This run uses the ASAP7 PDK with modified .lib files. The gates' delay, capacitance and power values were changed, so the results differ from those of the original ASAP7. The other PDK files (.lef, .gds, wire RC) are unchanged.

==> config.mk <==
export PLATFORM = asap7
export DESIGN_NAME = reg_bank_sequencer_flat
export DESIGN_NICKNAME = d
export VERILOG_FILES = /design/src/rtl/umix_pkg.sv /design/src/rtl/reg_bank_sequencer_if.sv /design/src/rtl/reg_bank_sequencer.sv /design/src/flat_wrapper.sv
export SDC_FILE = /design/constraint.sdc
export NUM_CORES = 1
export LEC_CHECK = 0
export ABC_CLOCK_PERIOD_IN_PS = 245
export BUFFER_PORTS_ARGS = -buffer_cell BUFx2_ASAP7_75t_R
export CORE_MARGIN = 3
export CORE_UTILIZATION = 50
export CORNER = TC
export DETAILED_ROUTE_END_ITERATION = 8
export PLACE_DENSITY = 0.75
export SLEW_MARGIN = 20
export SYNTH_ARGS = -nofsm -noshare
export SYNTH_HDL_FRONTEND = slang
export SYNTH_SLANG_ARGS = --single-unit
export TC_NLDM_LIB_FILES = /design/modified/asap7sc7p5t_AO_RVT_TT_nldm_211120.lib /design/modified/asap7sc7p5t_INVBUF_RVT_TT_nldm_220122.lib /design/modified/asap7sc7p5t_OA_RVT_TT_nldm_211120.lib /design/modified/asap7sc7p5t_SIMPLE_RVT_TT_nldm_211120.lib /design/modified/asap7sc7p5t_SEQ_RVT_TT_nldm_220123.lib
export TNS_END_PERCENT = 50
==> constraint.sdc <==
# times in ps, capacitances in fF
create_clock -name clk -period 245 [get_ports clk]
set_input_delay 12.25 -clock clk [delete_from_list [all_inputs] [get_ports clk]]
set_output_delay 12.25 -clock clk [all_outputs]
set_load 3 [all_outputs]
==> src/rtl/umix_pkg.sv <==
// umix_pkg: shared widths, sequencer state encoding and operand-mask helpers
package umix_pkg;
  localparam int WORD_W = 32;
  localparam int SEL_W = 3;
  localparam int MASK_A = 2;
  localparam int MASK_B = 1;
  localparam int MASK_C = 0;
  typedef enum logic [2:0] {IDLE, RD_A, RD_B, RD_C, PRESENT, WRITE} seq_state_e;
  function automatic seq_state_e first_rd(input logic [2:0] m);
    return m[MASK_A] ? RD_A : m[MASK_B] ? RD_B : m[MASK_C] ? RD_C : PRESENT;
  endfunction
endpackage

==> src/rtl/reg_bank_sequencer_if.sv <==
// reg_bank_sequencer_if: decode/execute/writeback handshakes plus the single bank port
interface reg_bank_sequencer_if;
  import umix_pkg::*;
  logic rd_valid;
  logic rd_ready;
  logic [2:0] rd_mask;
  logic [SEL_W-1:0] ra;
  logic [SEL_W-1:0] rb;
  logic [SEL_W-1:0] rc;
  logic op_valid;
  logic op_ready;
  logic [WORD_W-1:0] op_a;
  logic [WORD_W-1:0] op_b;
  logic [WORD_W-1:0] op_c;
  logic wb_valid;
  logic wb_ready;
  logic [SEL_W-1:0] wb_reg;
  logic [WORD_W-1:0] wb_data;
  logic [SEL_W-1:0] bank_r;
  logic bank_s;
  logic [WORD_W-1:0] bank_d;
  logic [WORD_W-1:0] bank_q;
  modport master (
    input rd_valid, rd_mask, ra, rb, rc, op_ready, wb_valid, wb_reg, wb_data, bank_q,
    output rd_ready, op_valid, op_a, op_b, op_c, wb_ready, bank_r, bank_s, bank_d
  );
  modport slave (
    output rd_valid, rd_mask, ra, rb, rc, op_ready, wb_valid, wb_reg, wb_data, bank_q,
    input rd_ready, op_valid, op_a, op_b, op_c, wb_ready, bank_r, bank_s, bank_d
  );
endinterface

==> src/rtl/reg_bank_sequencer.sv <==
// reg_bank_sequencer: serialises operand reads and writebacks onto one register-bank port
module reg_bank_sequencer
  import umix_pkg::*;
(
  input logic clk,
  input logic reset,
  reg_bank_sequencer_if.master bus
);
  seq_state_e state_q, state_d;
  logic [2:0] mask_q;
  logic [SEL_W-1:0] ra_q, rb_q, rc_q, wbr_q;
  logic [WORD_W-1:0] wbd_q, op_a_q, op_b_q, op_c_q;
  logic idle, rd_acc, wb_acc;
  assign idle = reset && state_q == IDLE;
  assign bus.wb_ready = idle;
  assign bus.rd_ready = idle && !bus.wb_valid;
  assign wb_acc = bus.wb_valid && idle;
  assign rd_acc = bus.rd_valid && bus.rd_ready;
  assign bus.op_valid = state_q == PRESENT;
  assign bus.op_a = op_a_q;
  assign bus.op_b = op_b_q;
  assign bus.op_c = op_c_q;
  assign bus.bank_s = state_q == WRITE;
  assign bus.bank_d = bus.bank_s ? wbd_q : '0;
  assign bus.bank_r = state_q == RD_A ? ra_q : state_q == RD_B ? rb_q :
                      state_q == RD_C ? rc_q : state_q == WRITE ? wbr_q : '0;
  // next state: writeback wins in IDLE, reads walk the mask in A,B,C order
  always_comb begin
    state_d = state_q;
    case (state_q)
      IDLE:    state_d = wb_acc ? WRITE : rd_acc ? first_rd(bus.rd_mask) : IDLE;
      RD_A:    state_d = first_rd(mask_q & 3'b011);
      RD_B:    state_d = first_rd(mask_q & 3'b001);
      RD_C:    state_d = PRESENT;
      PRESENT: state_d = bus.op_ready ? IDLE : PRESENT;
      default: state_d = IDLE;
    endcase
  end
  // state, request latches and operand capture; reset aborts any access in flight
  always_ff @(posedge clk or negedge reset) begin
    if (!reset) begin
      state_q <= IDLE;
      mask_q <= '0;
      ra_q <= '0;
      rb_q <= '0;
      rc_q <= '0;
      wbr_q <= '0;
      wbd_q <= '0;
      op_a_q <= '0;
      op_b_q <= '0;
      op_c_q <= '0;
    end else begin
      state_q <= state_d;
      if (wb_acc) begin
        wbr_q <= bus.wb_reg;
        wbd_q <= bus.wb_data;
      end
      if (rd_acc) begin
        mask_q <= bus.rd_mask;
        ra_q <= bus.ra;
        rb_q <= bus.rb;
        rc_q <= bus.rc;
        op_a_q <= '0;
        op_b_q <= '0;
        op_c_q <= '0;
      end
      if (state_q == RD_A) op_a_q <= bus.bank_q;
      if (state_q == RD_B) op_b_q <= bus.bank_q;
      if (state_q == RD_C) op_c_q <= bus.bank_q;
    end
  end
endmodule
==> src/flat_wrapper.sv <==
// flat-port wrapper written by rule: the top's interface ports become plain ports
module reg_bank_sequencer_flat import umix_pkg::*;
  (clk, reset, bus_rd_valid, bus_rd_mask, bus_ra, bus_rb, bus_rc, bus_op_ready, bus_wb_valid, bus_wb_reg, bus_wb_data, bus_bank_q, bus_rd_ready, bus_op_valid, bus_op_a, bus_op_b, bus_op_c, bus_wb_ready, bus_bank_r, bus_bank_s, bus_bank_d);
  reg_bank_sequencer_if bus_i ();
  input logic clk;
  input logic reset;
  input wire logic [$bits(bus_i.rd_valid)-1:0] bus_rd_valid;
  input wire logic [$bits(bus_i.rd_mask)-1:0] bus_rd_mask;
  input wire logic [$bits(bus_i.ra)-1:0] bus_ra;
  input wire logic [$bits(bus_i.rb)-1:0] bus_rb;
  input wire logic [$bits(bus_i.rc)-1:0] bus_rc;
  input wire logic [$bits(bus_i.op_ready)-1:0] bus_op_ready;
  input wire logic [$bits(bus_i.wb_valid)-1:0] bus_wb_valid;
  input wire logic [$bits(bus_i.wb_reg)-1:0] bus_wb_reg;
  input wire logic [$bits(bus_i.wb_data)-1:0] bus_wb_data;
  input wire logic [$bits(bus_i.bank_q)-1:0] bus_bank_q;
  output wire logic [$bits(bus_i.rd_ready)-1:0] bus_rd_ready;
  output wire logic [$bits(bus_i.op_valid)-1:0] bus_op_valid;
  output wire logic [$bits(bus_i.op_a)-1:0] bus_op_a;
  output wire logic [$bits(bus_i.op_b)-1:0] bus_op_b;
  output wire logic [$bits(bus_i.op_c)-1:0] bus_op_c;
  output wire logic [$bits(bus_i.wb_ready)-1:0] bus_wb_ready;
  output wire logic [$bits(bus_i.bank_r)-1:0] bus_bank_r;
  output wire logic [$bits(bus_i.bank_s)-1:0] bus_bank_s;
  output wire logic [$bits(bus_i.bank_d)-1:0] bus_bank_d;
  assign bus_i.rd_valid = bus_rd_valid;
  assign bus_i.rd_mask = bus_rd_mask;
  assign bus_i.ra = bus_ra;
  assign bus_i.rb = bus_rb;
  assign bus_i.rc = bus_rc;
  assign bus_i.op_ready = bus_op_ready;
  assign bus_i.wb_valid = bus_wb_valid;
  assign bus_i.wb_reg = bus_wb_reg;
  assign bus_i.wb_data = bus_wb_data;
  assign bus_i.bank_q = bus_bank_q;
  assign bus_rd_ready = bus_i.rd_ready;
  assign bus_op_valid = bus_i.op_valid;
  assign bus_op_a = bus_i.op_a;
  assign bus_op_b = bus_i.op_b;
  assign bus_op_c = bus_i.op_c;
  assign bus_wb_ready = bus_i.wb_ready;
  assign bus_bank_r = bus_i.bank_r;
  assign bus_bank_s = bus_i.bank_s;
  assign bus_bank_d = bus_i.bank_d;
  reg_bank_sequencer u_core (.clk(clk), .reset(reset), .bus(bus_i));
endmodule
==> asap7_excerpts/config.mk <==
# Excerpt of asap7/config.mk
# The design's config.mk overrides what is set with ?=.
export DONT_USE_CELLS          = *x1p*_ASAP7* *xp*_ASAP7*
export DONT_USE_CELLS          += SDF* ICG*
export IO_PLACER_H             ?= M4
export IO_PLACER_V             ?= M5
export MIN_ROUTING_LAYER       ?= M2
export MIN_CLK_ROUTING_LAYER   ?= M4
export MAX_ROUTING_LAYER       ?= M7
==> asap7_excerpts/tech.lef <==
# Excerpt of asap7/lef/asap7_tech_1x_201209.lef
LAYER M2
  TYPE ROUTING ;
  DIRECTION HORIZONTAL ;
  WIDTH 0.018 ;
  PITCH 0.045 0.036 ;
END M2
LAYER M3
  TYPE ROUTING ;
  DIRECTION VERTICAL ;
  PITCH 0.036 ;
  WIDTH 0.018 ;
END M3
LAYER M4
  TYPE ROUTING ;
  DIRECTION HORIZONTAL ;
  PITCH 0.048 ;
  WIDTH 0.024 ;
END M4
LAYER M5
  TYPE ROUTING ;
  DIRECTION VERTICAL ;
  PITCH 0.048 ;
  WIDTH 0.024 ;
END M5
LAYER M6
  TYPE ROUTING ;
  DIRECTION HORIZONTAL ;
  PITCH 0.064 ;
  WIDTH 0.032 ;
END M6
LAYER M7
  TYPE ROUTING ;
  DIRECTION VERTICAL ;
  PITCH 0.064 ;
  WIDTH 0.032 ;
  TYPE ROUTING ;
  DIRECTION VERTICAL ;
END M7
# Excerpt of asap7/lef/asap7sc7p5t_28_R_1x_220121a.lef
SITE asap7sc7p5t
  CLASS CORE ;
  SIZE 0.054 BY 0.270 ;
END asap7sc7p5t
==> asap7_excerpts/setRC.tcl <==
# Excerpt of asap7/setRC.tcl
# Resistance in kohm and capacitance in fF, per um of wire. Final timing uses extracted values instead.
set_layer_rc -layer M2 -resistance 4.62311E-02 -capacitance 1.84542E-01
set_layer_rc -layer M3 -resistance 3.63251E-02 -capacitance 1.53955E-01
set_layer_rc -layer M4 -resistance 2.03083E-02 -capacitance 1.89434E-01
set_layer_rc -layer M5 -resistance 1.93005E-02 -capacitance 1.71593E-01
set_layer_rc -layer M6 -resistance 1.18619E-02 -capacitance 1.76146E-01
set_layer_rc -layer M7 -resistance 1.25311E-02 -capacitance 1.47030E-01
set_wire_rc -signal -resistance 3.23151E-02 -capacitance 1.73323E-01
set_wire_rc -clock -resistance 5.13971E-02 -capacitance 1.44549E-01
==> asap7_excerpts/modified/cells.lib <==
/* Modified .lib (not the original ASAP7 values) */
/* Excerpt of the modified library that the flow read. It holds, for a selection of cell families,
   the type with the most total area after synthesis (run 1). It also covers part of the worst setup
   path after layout (run 1). Delay tables are given for some arcs of that path, cut to the rows and
   columns near its slews and loads. The other tables are samples, cut to their first index points.
   All files have the units and conditions of the first. Everything else is left out. */
/* /design/modified/asap7sc7p5t_AO_RVT_TT_nldm_211120.lib (modified) */
library (asap7sc7p5t_AO_RVT_TT_nldm_211120) {
  delay_model : table_lookup;
  capacitive_load_unit (1,ff);
  leakage_power_unit : "1pW";
  time_unit : "1ps";
  voltage_unit : "1V";
  nom_voltage : 0.7;
  lu_table_template (delay_template_7x7_x1) {
    variable_1 : input_net_transition;
    variable_2 : total_output_net_capacitance;
  }
  power_lut_template (power_template_7x7_x1) {
    variable_1 : input_transition_time;
    variable_2 : total_output_net_capacitance;
  }
  cell (AO22x1_ASAP7_75t_R) {
    area : 0.13122;
    leakage_power () {
      value : 82.2562;
    }
    pin (Y) {
      direction : output;
      function : "(A1 * A2) + (B1 * B2)";
      timing () {
        related_pin : "A1";
        timing_sense : positive_unate;
        timing_type : combinational;
        cell_rise (delay_template_7x7_x1) {
          index_1 ("5, 10, 20");
          index_2 ("0.72, 1.44, 2.88");
          values ( \
            "23.1794, 27.1377, 34.0508", \
            "24.4852, 28.4406, 35.3537", \
            "27.0311, 30.9775, 37.8937" \
          );
        }
      }
      internal_power () {
        related_pin : "B2";
        when : "(!A1 * !A2 * B1)";
        rise_power (power_template_7x7_x1) {
          index_1 ("5, 10");
          index_2 ("0.72, 1.44");
          values ( \
            "0.0944116, 0.0982809", \
            "0.0918372, 0.0953116" \
          );
        }
      }
    }
    pin (A1) {
      direction : input;
      capacitance : 0.474073;
    }
    pin (A2) {
      direction : input;
      capacitance : 0.518892;
    }
    pin (B1) {
      direction : input;
      capacitance : 0.504104;
    }
    pin (B2) {
      direction : input;
      capacitance : 0.537771;
    }
  }
}
/* /design/modified/asap7sc7p5t_INVBUF_RVT_TT_nldm_220122.lib (modified) */
library (asap7sc7p5t_INVBUF_RVT_TT_nldm_211120) {
  lu_table_template (delay_template_7x7_x1) {
    variable_1 : input_net_transition;
    variable_2 : total_output_net_capacitance;
  }
  cell (BUFx10_ASAP7_75t_R) {
    area : 0.20412;
    pin (Y) {
      direction : output;
      function : "A";
      timing () {
        related_pin : "A";
        timing_sense : positive_unate;
        timing_type : combinational;
        cell_fall (delay_template_7x7_x1) {
          index_1 ("10, 20, 40, 80");
          index_2 ("23.04, 46.08, 92.16");
          values ( \
            "21.3264, 27.0924, 37.847", \
            "23.815, 29.5865, 40.3492", \
            "28.5894, 34.3356, 45.119", \
            "36.1901, 42.0562, 52.8493" \
          );
        }
      }
    }
    pin (A) {
      direction : input;
      capacitance : 1.1828;
    }
  }
  cell (BUFx2_ASAP7_75t_R) {
    area : 0.0729;
    leakage_power () {
      value : 152.797;
    }
    pin (Y) {
      direction : output;
      function : "A";
    }
    pin (A) {
      direction : input;
      capacitance : 0.523593;
    }
  }
  cell (INVx1_ASAP7_75t_R) {
    area : 0.04374;
    leakage_power () {
      value : 37.3459;
    }
    pin (Y) {
      direction : output;
      function : "!A";
    }
    pin (A) {
      direction : input;
      capacitance : 0.756312;
    }
  }
  cell (INVx3_ASAP7_75t_R) {
    area : 0.0729;
    pin (Y) {
      direction : output;
      function : "!A";
      timing () {
        related_pin : "A";
        timing_sense : negative_unate;
        timing_type : combinational;
        cell_fall (delay_template_7x7_x1) {
          index_1 ("10, 20");
          index_2 ("2.88, 5.76");
          values ( \
            "9.26365, 12.7468", \
            "12.1965, 16.617" \
          );
        }
      }
    }
    pin (A) {
      direction : input;
      capacitance : 2.15557;
    }
  }
}
/* /design/modified/asap7sc7p5t_OA_RVT_TT_nldm_211120.lib (modified) */
library (asap7sc7p5t_OA_RVT_TT_nldm_211120) {
  lu_table_template (delay_template_7x7_x1) {
    variable_1 : input_net_transition;
    variable_2 : total_output_net_capacitance;
  }
  cell (OA21x2_ASAP7_75t_R) {
    area : 0.10206;
    leakage_power () {
      value : 202.717;
    }
    pin (Y) {
      direction : output;
      function : "(A1 * B) + (A2 * B)";
      timing () {
        related_pin : "A1";
        timing_sense : positive_unate;
        timing_type : combinational;
        cell_rise (delay_template_7x7_x1) {
          index_1 ("5, 10");
          index_2 ("1.44, 2.88");
          values ( \
            "16.6176, 19.523", \
            "17.8158, 20.7193" \
          );
        }
      }
    }
    pin (A1) {
      direction : input;
      capacitance : 0.449294;
    }
    pin (A2) {
      direction : input;
      capacitance : 0.473762;
    }
    pin (B) {
      direction : input;
      capacitance : 0.46385;
    }
  }
}
/* /design/modified/asap7sc7p5t_SIMPLE_RVT_TT_nldm_211120.lib (modified) */
library (asap7sc7p5t_SIMPLE_RVT_TT_nldm_211120) {
  lu_table_template (delay_template_7x7_x1) {
    variable_1 : input_net_transition;
    variable_2 : total_output_net_capacitance;
  }
  power_lut_template (power_template_7x7_x1) {
    variable_1 : input_transition_time;
    variable_2 : total_output_net_capacitance;
  }
  cell (AND4x1_ASAP7_75t_R) {
    area : 0.10206;
    leakage_power () {
      value : 125.294;
    }
    pin (Y) {
      direction : output;
      function : "(A * B * C * D)";
      timing () {
        related_pin : "A";
        timing_sense : positive_unate;
        timing_type : combinational;
        cell_rise (delay_template_7x7_x1) {
          index_1 ("5, 10");
          index_2 ("0.72, 1.44");
          values ( \
            "24.8312, 28.7206", \
            "25.8955, 29.8181" \
          );
        }
      }
    }
    pin (A) {
      direction : input;
      capacitance : 0.677867;
    }
    pin (B) {
      direction : input;
      capacitance : 0.629874;
    }
    pin (C) {
      direction : input;
      capacitance : 0.626207;
    }
    pin (D) {
      direction : input;
      capacitance : 0.647268;
    }
  }
  cell (NAND2x1_ASAP7_75t_R) {
    area : 0.08748;
    leakage_power () {
      value : 86.6737;
    }
    pin (Y) {
      direction : output;
      function : "(!A) + (!B)";
      timing () {
        related_pin : "A";
        timing_sense : negative_unate;
        timing_type : combinational;
        cell_rise (delay_template_7x7_x1) {
          index_1 ("5, 10, 20");
          index_2 ("0.72, 1.44");
          values ( \
            "8.82053, 11.3401", \
            "10.2786, 12.8809", \
            "13.3881, 15.9413" \
          );
        }
      }
    }
    pin (A) {
      direction : input;
      capacitance : 0.841656;
    }
    pin (B) {
      direction : input;
      capacitance : 0.841781;
    }
  }
  cell (NOR2x1_ASAP7_75t_R) {
    area : 0.08748;
    leakage_power () {
      value : 96.8341;
    }
    pin (Y) {
      direction : output;
      function : "(!A * !B)";
      timing () {
        related_pin : "B";
        timing_sense : negative_unate;
        timing_type : combinational;
        cell_rise (delay_template_7x7_x1) {
          index_1 ("20, 40, 80");
          index_2 ("0.72, 1.44");
          values ( \
            "9.9451, 12.8184", \
            "12.6972, 16.5353", \
            "16.1192, 21.35" \
          );
        }
      }
      internal_power () {
        related_pin : "B";
        rise_power (power_template_7x7_x1) {
          index_1 ("5, 10, 20");
          index_2 ("0.72, 1.44, 2.88");
          values ( \
            "0.246327, 0.251155, 0.254624", \
            "0.238518, 0.245946, 0.248007", \
            "0.233156, 0.237114, 0.241512" \
          );
        }
      }
    }
    pin (A) {
      direction : input;
      capacitance : 0.86117;
    }
    pin (B) {
      direction : input;
      capacitance : 0.874775;
    }
  }
  cell (OR3x1_ASAP7_75t_R) {
    area : 0.08748;
    leakage_power () {
      value : 123.483;
    }
    pin (Y) {
      direction : output;
      function : "(A) + (B) + (C)";
      timing () {
        related_pin : "A";
        timing_sense : positive_unate;
        timing_type : combinational;
        cell_fall (delay_template_7x7_x1) {
          index_1 ("10, 20, 40");
          index_2 ("1.44, 2.88, 5.76");
          values ( \
            "22.1783, 26.5007, 34.0209", \
            "24.2673, 28.5844, 36.11", \
            "28.3212, 32.6849, 40.1903" \
          );
        }
      }
    }
    pin (A) {
      direction : input;
      capacitance : 0.609254;
    }
    pin (B) {
      direction : input;
      capacitance : 0.569654;
    }
    pin (C) {
      direction : input;
      capacitance : 0.569948;
    }
  }
  cell (TIEHIx1_ASAP7_75t_R) {
    area : 0.04374;
    leakage_power () {
      value : 0.78915;
    }
    pin (H) {
      direction : output;
      function : "1";
    }
  }
}
/* /design/modified/asap7sc7p5t_SEQ_RVT_TT_nldm_220123.lib (modified) */
library (asap7sc7p5t_SEQ_RVT_TT_nldm_220123) {
  lu_table_template (delay_template_7x7) {
    variable_1 : input_net_transition;
    variable_2 : total_output_net_capacitance;
  }
  power_lut_template (passive_power_template_7x1) {
    variable_1 : input_transition_time;
  }
  cell (DFFASRHQNx1_ASAP7_75t_R) {
    area : 0.37908;
    leakage_power () {
      value : 216.416;
    }
    pin (QN) {
      direction : output;
      function : "IQN";
      timing () {
        related_pin : "CLK";
        timing_sense : non_unate;
        timing_type : rising_edge;
        cell_rise (delay_template_7x7) {
          index_1 ("5, 10, 20");
          index_2 ("1.44, 2.88");
          values ( \
            "48.0017, 55.2514", \
            "49.4663, 56.7208", \
            "52.3331, 59.5798" \
          );
        }
      }
    }
    pin (CLK) {
      direction : input;
      capacitance : 0.573995;
      internal_power () {
        when : "(!D * !RESETN * !SETN * !QN)";
        rise_power (passive_power_template_7x1) {
          index_1 ("5, 10, 20");
          values ( \
            "0.224292, 0.221851, 0.217752" \
          );
        }
      }
    }
    pin (D) {
      direction : input;
      capacitance : 0.696482;
    }
    pin (RESETN) {
      direction : input;
      capacitance : 0.91734;
    }
    pin (SETN) {
      direction : input;
      capacitance : 1.33852;
    }
    ff (IQN,IQNN) {
      clear : "!SETN";
      clocked_on : "CLK";
      next_state : "!D";
      preset : "!RESETN";
    }
  }
}
# results with the modified .lib
# The excerpt's cells in the synthesized netlist (run 1)
# synth_cell_usage
cell	n	area_um2
DFFASRHQNx1	145	54.967
AO22x1	64	8.398
NOR2x1	82	7.173
INVx1	107	4.680
BUFx2	27	1.968
OR3x1	5	0.437
AND4x1	4	0.408
NAND2x1	4	0.350
OA21x2	2	0.204
TIEHIx1	1	0.044
types not in the excerpt (21)	118	13.312
total	559	91.941

# Slew, load and delay along the final worst setup path (run 1)
# Extracted parasitics: loads include the wires, and delays are computed at the effective capacitance, not at the whole load.
# layout_path_start
path_kind	reg2out
launch_clk_at_ps	53.1
# layout_path_arcs
cell	arc	edges	input_wire_delay_ps	input_slew_ps	load_fF	cell_delay_ps	t_out_ps
DFFASRHQNx1	CLK->QN	rise->rise	0.0	10.6	1.99	52.3	105.4
BUFx6f	A->Y	rise->rise	0.2	27.0	6.79	16.5	122.0
INVx3	A->Y	rise->fall	1.0	10.8	4.12	10.9	133.9
OR3x1	A->Y	fall->fall	0.2	13.5	2.97	27.3	161.5
BUFx10	A->Y	fall->fall	0.3	20.2	36.58	20.4	182.1
NOR2x1	B->Y	fall->rise	19.8	65.5	0.89	16.0	218.0
BUFx2	A->Y	rise->rise	0.1	19.7	3.45	17.9	236.0
# layout_path_end
t_arrival_ps	236.4
required_ps	232.7
setup_slack_ps	-3.6

# results with the modified .lib
==> flow_metrics.tcl, run 1 <==
set metrics [dict create \
    outcome "finished, violations left" \
    failed_checks "negative setup slack" \
    netlist_area_um2 91.9 \
    yosys.area.top_type "DFFASRHQNx1" \
    crit_path_end_kind "output pin" \
    cap_violations 0 \
    setup_viol_count_final 13 \
    p_leak_nw 90.5 \
    yosysTopAreaCellShare_pct 59.8 \
    clock.fmax_ghz 4.02 \
    min_period_over_period_pct 101 \
    die_h_um 19.6 \
    tightest_slew_ps 262 \
    final_common_cell "BUFx2" \
    required_ps 233 \
    sw_frac_of_total_pct 42.7 \
    relSlewSlack_pct 18.0 \
    fillCellCount 806 \
    peakVddDrop_uv 7000 \
    drtIter0Drc 225 \
    drv_slew 0 \
    numPortBuffers 218 \
    ant_nets 0 \
    hpwlAfterDp_mm 2.00 \
    gp_congestion 0.565 \
    io_pins 219 \
    pwr-share-clk_pct 20.5 \
    final_layout_size_suffix_gt1_share_pct 44.6 \
    fin_crit_ps 249 \
    insertion_delay_ps 54 \
    detail_route.first_pass.iterations 4 \
    htree_levels 4 \
    cellPowerDensity_nw_per_um2 23200 \
    path_max_fanout 33 \
    power_mw 3.14 \
    crit_buf_inv 4 \
    crit_path_start_kind "flop" \
    syn_area_per_cell_um2 0.164 \
    drc_errors 0 \
    gr-total-overflow 0 \
    cts_tree "done" \
    n_antenna_cell 0 \
    setup_ws_ps -3.61 \
    wl_per_cell_um 2.30 \
    synth_cell_types 31 \
    vias 7832 \
    track_usage_pct 8.57 \
    area_delta_synth_final_pct 47.3 \
    power.internal_mw 1.80 \
    hold_class "input port to flop" \
    cts.sinks 145 \
    root_buffer "BUFx4" \
    core_area_um2 179 \
    syn_inst 559 \
    crit_slowest_cell "DFFASRHQNx1" \
    drt_wl_total_mm 2.82 \
    slowest_delay_ps 52 \
    grt_pass1_wl_mm 4.16 \
    grt_start_max_net_pins 117 \
    dieWidth_um 19.6 \
    timing.hold.ws_ps 1.41 \
    numCtsBuffers 17 \
    avgViaCountPerCell 6.40 \
    hold_violations 0 \
    yosysWarnings 1 \
    rsz0062_at_grt "true" \
    fin_skew_ps 3.46 \
    p_seq_share_pct 34.1 \
    cp_cell_sequence "BUFx6f > INVx3 > OR3x1 > BUFx10 > NOR2x1 > BUFx2" \
    die_area_um2 383 \
    synth_seq_area_share_pct 59.8 \
    crit_arrival_ps 236 \
    layout.nets 1196 \
    crit_family "buffers and inverters" \
    clockBufferDepth 2 \
    placementRows 49 \
    clk_pin_slew_worst_paths_ps 12 \
    mostFrequentLayoutCells "390 x BUFx2, 145 x DFFASRHQNx1, 145 x TIEHIx1" \
    grt_pass1_vias 7224 \
    criticalPathCategory "flop to output pin" \
    power_frac_comb_pct 45.4 \
    initial_utilization_pct 51.5 \
    synth_area_leaders "DFFASRHQNx1 60%, AO22x1 9.1%, NOR2x1 7.8%, INVx1 5.1%, AO32x1 4.3%" \
    synth_seq_cells 145 \
    power.switching_mw 1.34 \
]
[cells by family after synthesis]
| family | share of synthesized area, % |
|---|---|
| AO/OA/AOI/OAI | 20.0 |
| buffers and inverters | 9.77 |
| flip-flops | 59.8 |
| other | 0.0476 |
| AND/OR/NAND/NOR | 10.4 |
[area by class of cell]
cell class                 instances  area, um2  area share [%]
sequential                       145       55.0            40.6
timing repair buffer             429       32.6            24.1
multi-input combinational        265       28.2            20.9
tie                              145       6.34            4.68
inverter                         109       4.84            3.57
clock buffer                      24       4.62            3.41
tap                               98       2.86            2.11
clock inverter                     8      0.962           0.711
[cell usage after synthesis]
master / n
AO221x1: 1
BUFx3: 1
AOI21x1: 2
AND3x1: 3
OA211x2: 1
OAI21x1: 1
INVx2: 2
OAI22x1: 1
AND4x1: 4
BUFx4f: 3
NAND3x1: 1
AND2x2: 2
NAND2x1: 4
AO21x1: 30
BUFx8: 1
BUFx2: 27
NOR2x1: 82
DFFASRHQNx1: 145
AO22x1: 64
AND2x6: 1
AO21x2: 24
AND3x4: 1
OR3x1: 5
INVx1: 107
BUFx12f: 5
AND5x1: 1
BUFx6f: 2
OA21x2: 2
AO32x1: 34
OR2x2: 1
TIEHIx1: 1
[metrics by stage]
stage	instance area (um2)	setup WS, ps	utilization, %	setup TNS, ps	cells
floorplan	98.2	42.1	-	0	703
CTS	134	0.381	75.1	0	1212
finish	135	-3.61	75.8	-30.1	1223
global placement	115	37.6	64.4	0	999
global route	135	-5.73	75.8	-60.3	1223
detailed placement	115	32.9	64.4	0	999
[power groups by stage]
stage / Clock, mW / Combinational (mW) / Sequential, mW
after floorplan: 0 / 0.956 / 1.05
after global placement: 0 / 1.28 / 1.07
after detailed placement: 0 / 1.30 / 1.07
after CTS: 0.648 / 1.40 / 1.07
after global routing: 0.667 / 1.49 / 1.08
final: 0.644 / 1.43 / 1.07
[flip-flops by register name, summed over array words and instances (netlist names)]
name and cells:
u_core.ra_q 3, u_core.rb_q 3, u_core.bus.op_c 32, u_core.state_q 3
u_core.rc_q 3, u_core.bus.op_b 32, u_core.wbd_q 32, u_core.wbr_q 3
u_core.bus.op_a 32, u_core.mask_q 2
[repair_timing]
item | in CTS | in global routing
gates resized for setup | 7 | 13
gates cloned | 1 | 1
hold endpoints to repair | 286 | 0
hold buffers | 177 | 0
setup buffers | 3 | 10
setup endpoints to repair | 35 | 29
pin swaps | 1 | 5
[worst reg2reg max path: cells and delay by family, from the launching register on]
kind | cells | stage delay (ps)
AO/OA/AOI/OAI | 1 | 24
buffers and inverters | 3 | 62
flip-flops | 1 | 55
AND/OR/NAND/NOR | 3 | 91
[worst paths after layout]
check / start / to / slack, ps / depth (start not counted)
worst max register to register: u_core.state_q[2] / u_core.wbd_q[29] / 6 / 7
max in group asynchronous: reset / u_core.bus.op_c[29] / 156 / 4
min in group asynchronous: reset / u_core.ra_q[1] / 2 / 4
worst min-delay path: bus_wb_data[11] / u_core.wbd_q[11] / 1 / 4
worst min register to register: u_core.bus.op_c[7] / u_core.bus.op_c[7] / 66 / 2
worst max-delay path: u_core.state_q[1] / bus_bank_d[12] / -4 / 6
[routing by layer]
metal / global-route usage, % / vias up / wire [um]
M5: 2.46 / 0 / 123
M2: 16.2 / 4203 / 849
M4: 6.67 / 105 / 529
M3: 16.8 / 707 / 1320
M6: 0 / 0 / 0
M7: 0 / - / 0
M1: - / 2817 / -
Note: power is estimated with default switching activity, not from simulation.
==> run 2: changes to the inputs <==
--- a/config.mk
+++ b/config.mk
@@ -12,6 +12,7 @@
 export CORNER = TC
 export DETAILED_ROUTE_END_ITERATION = 8
 export PLACE_DENSITY = 0.75
+export SETUP_SLACK_MARGIN = 50.0
 export SLEW_MARGIN = 20
 export SYNTH_ARGS = -nofsm -noshare
 export SYNTH_HDL_FRONTEND = slang
# results with the modified .lib
==> flow_metrics.tcl, run 2 (same netlist as run 1, synthesis figures left out) <==
set metrics [dict create \
    outcome "finished, violations left" \
    failed_checks "negative hold slack" \
    crit_top_cell "BUFx6f" \
    p_leak_nw 123 \
    final_layout_size_suffix_gt1_share_pct 53.6 \
    clock.fmax_ghz 4.12 \
    ant_nets 0 \
    timing.hold.ws_ps -13.2 \
    hpwlAfterDp_mm 2.00 \
    cellPowerDensity_nw_per_um2 22800 \
    criticalPathCategory "flop to output pin" \
    dieWidth_um 19.6 \
    timing.rr.start "u_core.state_q[2]" \
    drc_errors 0 \
    htree_levels 4 \
    gp_congestion 0.579 \
    drv_slew 0 \
    die_h_um 19.6 \
    die_area_um2 383 \
    crit_path_start_kind "flop" \
    detail_route.first_pass.iterations 4 \
    hold_violations 24 \
    setup_viol_count_final 0 \
    track_usage_pct 8.90 \
    grt_pass1_vias 7400 \
    crit_arrival_ps 231 \
    tightest_slew_ps 205 \
    layout.nets 1235 \
    cp_cell_sequence "BUFx6f > INVx5 > OR3x2 > BUFx6f > BUFx6f > BUFx12f > NOR2x2 > BUFx6f" \
    cts_tree "done" \
    io_pins 219 \
    final_common_cell "BUFx2" \
    vias 8445 \
    core_area_um2 179 \
    drtIter0Drc 246 \
    slowest_delay_ps 53 \
    clockBufferDepth 2 \
    clk_pin_slew_worst_paths_ps 11 \
    insertion_delay_ps 54 \
    peakVddDrop_uv 7300 \
    cp-startpoint "u_core.state_q[1]" \
    relSlewSlack_pct 35.8 \
    crit_path_end_kind "output pin" \
    wl_per_cell_um 2.63 \
    n_antenna_cell 0 \
    fin_crit_ps 243 \
    cap_violations 0 \
    path_max_fanout 8 \
    numCtsBuffers 17 \
    hold_class "input port to asynchronous set/reset pin" \
    required_ps 233 \
    numPortBuffers 218 \
    grt_start_max_net_pins 109 \
    fillCellCount 694 \
    root_buffer "BUFx4" \
    grt_pass1_wl_mm 4.30 \
    gr-total-overflow 0 \
    rsz0062_at_grt "true" \
    drt_wl_total_mm 3.32 \
    final_cells 1262 \
    dp_cells 998 \
    crit_slowest_cell "DFFASRHQNx1" \
    avgViaCountPerCell 6.69 \
    area_delta_synth_final_pct 62.3 \
    placementRows 49 \
    cts.sinks 145 \
    min_period_over_period_pct 99.1 \
    mostFrequentLayoutCells "360 x BUFx2, 145 x DFFASRHQNx1, 145 x TIEHIx1" \
    fin_skew_ps 3.55 \
    initial_utilization_pct 51.5 \
]
## run 2: metal layers
layer  routed length, um  share of wire (%)  up-vias  track usage, %
M7                     0                  0        -               0
M6                     0                  0        0               0
M5                   140                4.2        0            2.90
M4                   609                 18      122            6.87
M3                  1590                 48      871            16.9
M2                   981                 30     4554            17.3
M1                     -                  -     2898               -
## run 2: metrics by stage
step / TNS [ps] / area, um2 / power (mW) / worst slack (ps) / util [%]
6_report: 0 / 149 / 3.40 / 2.24 / 83.5
5_1_grt: -28.7 / 149 / 3.50 / -3.67 / 83.5
4_1_cts: 0 / 137 / 3.16 / 5.24 / 76.8
3_5_place_dp: 0 / 116 / 2.40 / 31.1 / 64.7
3_3_place_gp: 0 / 116 / 2.37 / 35.3 / 64.7
2_1_floorplan: 0 / 99.2 / 2.04 / 46.3 / -
## run 2: path summary, 6_finish.rpt
check	cells past startpoint	end	slack, ps
setup / recovery	8	bus_bank_d[12]	2
hold / removal	3	u_core.rc_q[2]	-13
setup reg to reg	8	u_core.ra_q[0]	10
hold reg to reg	2	u_core.bus.op_c[15]	66
max in group asynchronous	3	u_core.bus.op_b[28]	186
min in group clk	4	u_core.bus.op_b[7]	3
## run 2: power breakdown
part / switching [mW] / internal [mW] / leakage (nW) / total, mW
sequential: 0.222 / 0.905 / 17.6 / 1.13
clock: 0.339 / 0.315 / 8.36 / 0.654
combinational: 0.921 / 0.699 / 96.8 / 1.62
total: 1.48 / 1.92 / 123 / 3.40
## run 2: critical path: cells and delay by family (launching register included)
family | cells | cell delay, ps
flops | 1 | 53
simple gates | 2 | 39
buf+inv | 6 | 77
## run 2: layout make-up
cell class / count / area, um2 / share of cell area (%)
Sequential cell: 145 / 55.0 / 36.8
Multi-Input combinational cell: 267 / 33.0 / 22.1
Clock inverter: 8 / 0.962 / 0.645
Tap cell: 98 / 2.86 / 1.92
Inverter: 109 / 4.90 / 3.28
Clock buffer: 24 / 4.62 / 3.10
Tie cell: 145 / 6.34 / 4.25
Timing Repair Buffer: 466 / 41.6 / 27.9
## run 2: repair_timing
item | 4_1_cts | 5_1_grt
endpoints found under the setup margin | 176 | 183
resized for setup | 44 | 198
cloned | 5 | 14
pin swaps | 7 | 48
hold buffers | 180 | 2
setup buffers | 12 | 19
hold endpoints to repair | 288 | 2
==> run 3: changes to the inputs <==
--- a/config.mk
+++ b/config.mk
@@ -5,13 +5,14 @@
 export SDC_FILE = /design/constraint.sdc
 export NUM_CORES = 1
 export LEC_CHECK = 0
+export ABC_AREA = 1
 export ABC_CLOCK_PERIOD_IN_PS = 245
 export BUFFER_PORTS_ARGS = -buffer_cell BUFx2_ASAP7_75t_R
 export CORE_MARGIN = 3
-export CORE_UTILIZATION = 50
+export CORE_UTILIZATION = 54
 export CORNER = TC
 export DETAILED_ROUTE_END_ITERATION = 8
-export PLACE_DENSITY = 0.75
+export PLACE_DENSITY = 0.79
 export SETUP_SLACK_MARGIN = 50.0
 export SLEW_MARGIN = 20
 export SYNTH_ARGS = -nofsm -noshare
# results with the modified .lib
==> flow_metrics.tcl, run 3 <==
set metrics [dict create \
    avgViaCountPerCell 6.59 \
    gp_congestion 0.555 \
    seq_area_um2 55.0 \
    ant_nets 0 \
    clock.fmax_ghz 4.13 \
    core_area_um2 180 \
    p_leak_nw 149 \
    setup_viol_count_final 0 \
    hpwlAfterDp_mm 2.01 \
    power.switching_mw 1.78 \
    synth_commonest_cells "145 x DFFASRHQNx1, 144 x NAND2x1, 112 x INVx1" \
    cts_tree "done" \
    synth.most_common_cell "DFFASRHQNx1" \
    syn_inst 666 \
    insertion_delay_ps 57 \
    power_mw 3.81 \
    yosys.area.top_type "DFFASRHQNx1" \
    criticalPathCategory "flop to flop" \
    cts.sinks 145 \
    clk_pin_slew_worst_paths_ps 13 \
    timing.hold.ws_ps -1.35 \
    track_usage_pct 9.98 \
    grt_pass1_wl_mm 4.82 \
    numCtsBuffers 17 \
    failed_checks "negative hold slack" \
    fin_skew_ps 6.02 \
    yosys.area_share.xor_xnor_pct 0 \
    worstRegToRegCells 12 \
    rsz0062_at_grt "true" \
    gr-total-overflow 0 \
    ff2ff_setup_slack_ps 3 \
    min_period_over_period_pct 98.8 \
    crit_path_start_kind "flop" \
    yosysTopAreaCellShare_pct 54.5 \
    hold_violations 3 \
    finish.utilization_pct 90.3 \
    wl_per_cell_um 2.80 \
    peakVddDrop_uv 8020 \
    final_common_cell "BUFx2" \
    tightest_slew_ps 202 \
    multi_input_comb_area_um2 40.1 \
    syn_area_per_cell_um2 0.151 \
    vias 9602 \
    synth_area_leaders "DFFASRHQNx1 55%, NAND2x1 12%, OAI21x1 12%, INVx1 4.9%, NOR2x1 4.7%" \
    cp-startpoint "u_core.state_q[2]" \
    final_layout_size_suffix_gt1_share_pct 50.4 \
    n_antenna_cell 0 \
    htree_levels 4 \
    tns_ps 0 \
    power.internal_mw 2.03 \
    p_seq_share_pct 33.1 \
    synthSimpleGateAreaFrac_pct 21.0 \
    fin_crit_ps 242 \
    path_max_fanout 4 \
    async_flop_share_pct 100 \
    synthAdderAreaFrac_pct 0 \
    clockBufferDepth 2 \
    crit_path_end_kind "flop" \
    hold_class "input port to asynchronous set/reset pin" \
    grt_start_max_net_pins 146 \
    required_ps 285 \
    netlist_area_um2 101 \
    io_pins 219 \
    timing.rr.start "u_core.state_q[2]" \
    die_area_um2 387 \
    drv_slew 0 \
    mostFrequentLayoutCells "441 x BUFx2, 145 x DFFASRHQNx1, 145 x TIEHIx1" \
    synth_cell_types 19 \
    timing.rr.end "u_core.wbd_q[19]" \
    pwr-share-clk_pct 17.7 \
    fillCellCount 551 \
    placementRows 49 \
    synth-main-ff-cell "DFFASRHQNx1" \
    detail_route.first_pass.iterations 4 \
    numPortBuffers 218 \
    drc_errors 0 \
    layout.nets 1431 \
    outcome "finished, violations left" \
    dieWidth_um 19.7 \
    initial_utilization_pct 56.0 \
    grt_pass1_vias 8181 \
    synth_seq_area_share_pct 54.5 \
    sw_frac_of_total_pct 46.7 \
    crit_arrival_ps 282 \
    synth-compound-area-share_pct 16.2 \
    cellPowerDensity_nw_per_um2 23400 \
    drtIter0Drc 218 \
    power_frac_comb_pct 49.1 \
    die_h_um 19.7 \
    root_buffer "BUFx4" \
    area_delta_synth_final_pct 61.1 \
    drt_wl_total_mm 4.08 \
    synth_comb_area_leader "simple AND/OR/NAND/NOR gates" \
    cap_violations 0 \
    synth_seq_cells 145 \
    yosysWarnings 1 \
    relSlewSlack_pct 36.8 \
]
## run 3: cell count changes after synthesis, sizes merged, moves of 5 or more
| cell | previous run | this run |
|---|---|---|
| OAI21 | 1 | 105 |
| BUF | 39 | 34 |
| AO32 | 34 | 0 |
| AO22 | 64 | 0 |
| INV | 109 | 115 |
| NOR3 | 0 | 5 |
| NAND2 | 4 | 150 |
| OA21 | 2 | 40 |
| NOR2 | 82 | 54 |
| AO21 | 54 | 0 |
## run 3: final cells by class
type                    count  area share [%]
repair buffers            552            29.2
inverters                 115            3.18
tie cells                 145            3.90
clock buffers              27            3.19
flip-flops and latches    145            33.8
clock inverters             5           0.233
multi-input cells         371            24.7
well taps                  98            1.76
## run 3: stage by stage
stage	std cells	worst slack (ps)	cell area [um2]
2_1_floorplan	810	34.5	107
3_3_place_gp	1108	32.0	124
3_5_place_dp	1108	26.7	124
4_1_cts	1405	19.1	153
5_1_grt	1458	0.836	162
6_report	1458	2.96	162
## run 3: what timing repair did
action / in CTS / in global routing
setup buffers: 21 / 15
gates resized for setup: 99 / 88
pin swaps: 26 / 15
endpoints found under the setup margin: 172 / 182
hold endpoints to repair: 290 / 60
hold buffers: 235 / 26
gates cloned: 9 / 12
## run 3: worst max path at each step
stage | to | slack, ps | cells past startpoint
detailed placement | u_core.bus.op_c[26] | 27 | 6
global placement | u_core.bus.op_c[24] | 32 | 6
floorplan | u_core.bus.op_a[0] | 34 | 6
CTS | bus_bank_r[0] | 19 | 7
global route | u_core.wbd_q[19] | 0.8 | 12
finish | u_core.wbd_q[19] | 3 | 12
## run 3: cells by family (layout without fill, tap and decap cells)
family | count (synthesis) | count (layout)
compound gates | 145 | 145
simple gates | 226 | 226
buf+inv | 149 | 699
other cells | 1 | 145
flops | 145 | 145
## run 3: power groups by stage
stage          Clock (mW)  Sequential, mW  Combinational [mW]
2_1_floorplan           0            1.18                1.04
3_3_place_gp            0            1.21                1.41
3_5_place_dp            0            1.22                1.43
4_1_cts             0.656            1.21                1.65
5_1_grt             0.689            1.27                1.94
6_report            0.676            1.26                1.87
## run 3: critical path: stages, from the launching register on
cell and delay, ps:
DFFASRHQNx1 52, BUFx3 19, BUFx6f 11, BUFx6f 9, NAND2x2 10, BUFx3 15, NOR3x2 13, INVx3 14
BUFx6f 14, BUFx6f 12, BUFx4 21, NAND2x1 11, OA21x2 20
## run 3: metal layers
layer  wire (um)  vias up  GRT usage (%)
M1             -     3234              -
M3          2170     1066           21.2
M4           622      185           5.71
M2          1040     5111           18.1
M5           237        4           3.62
M7             3        -              0
M6             0        2              0
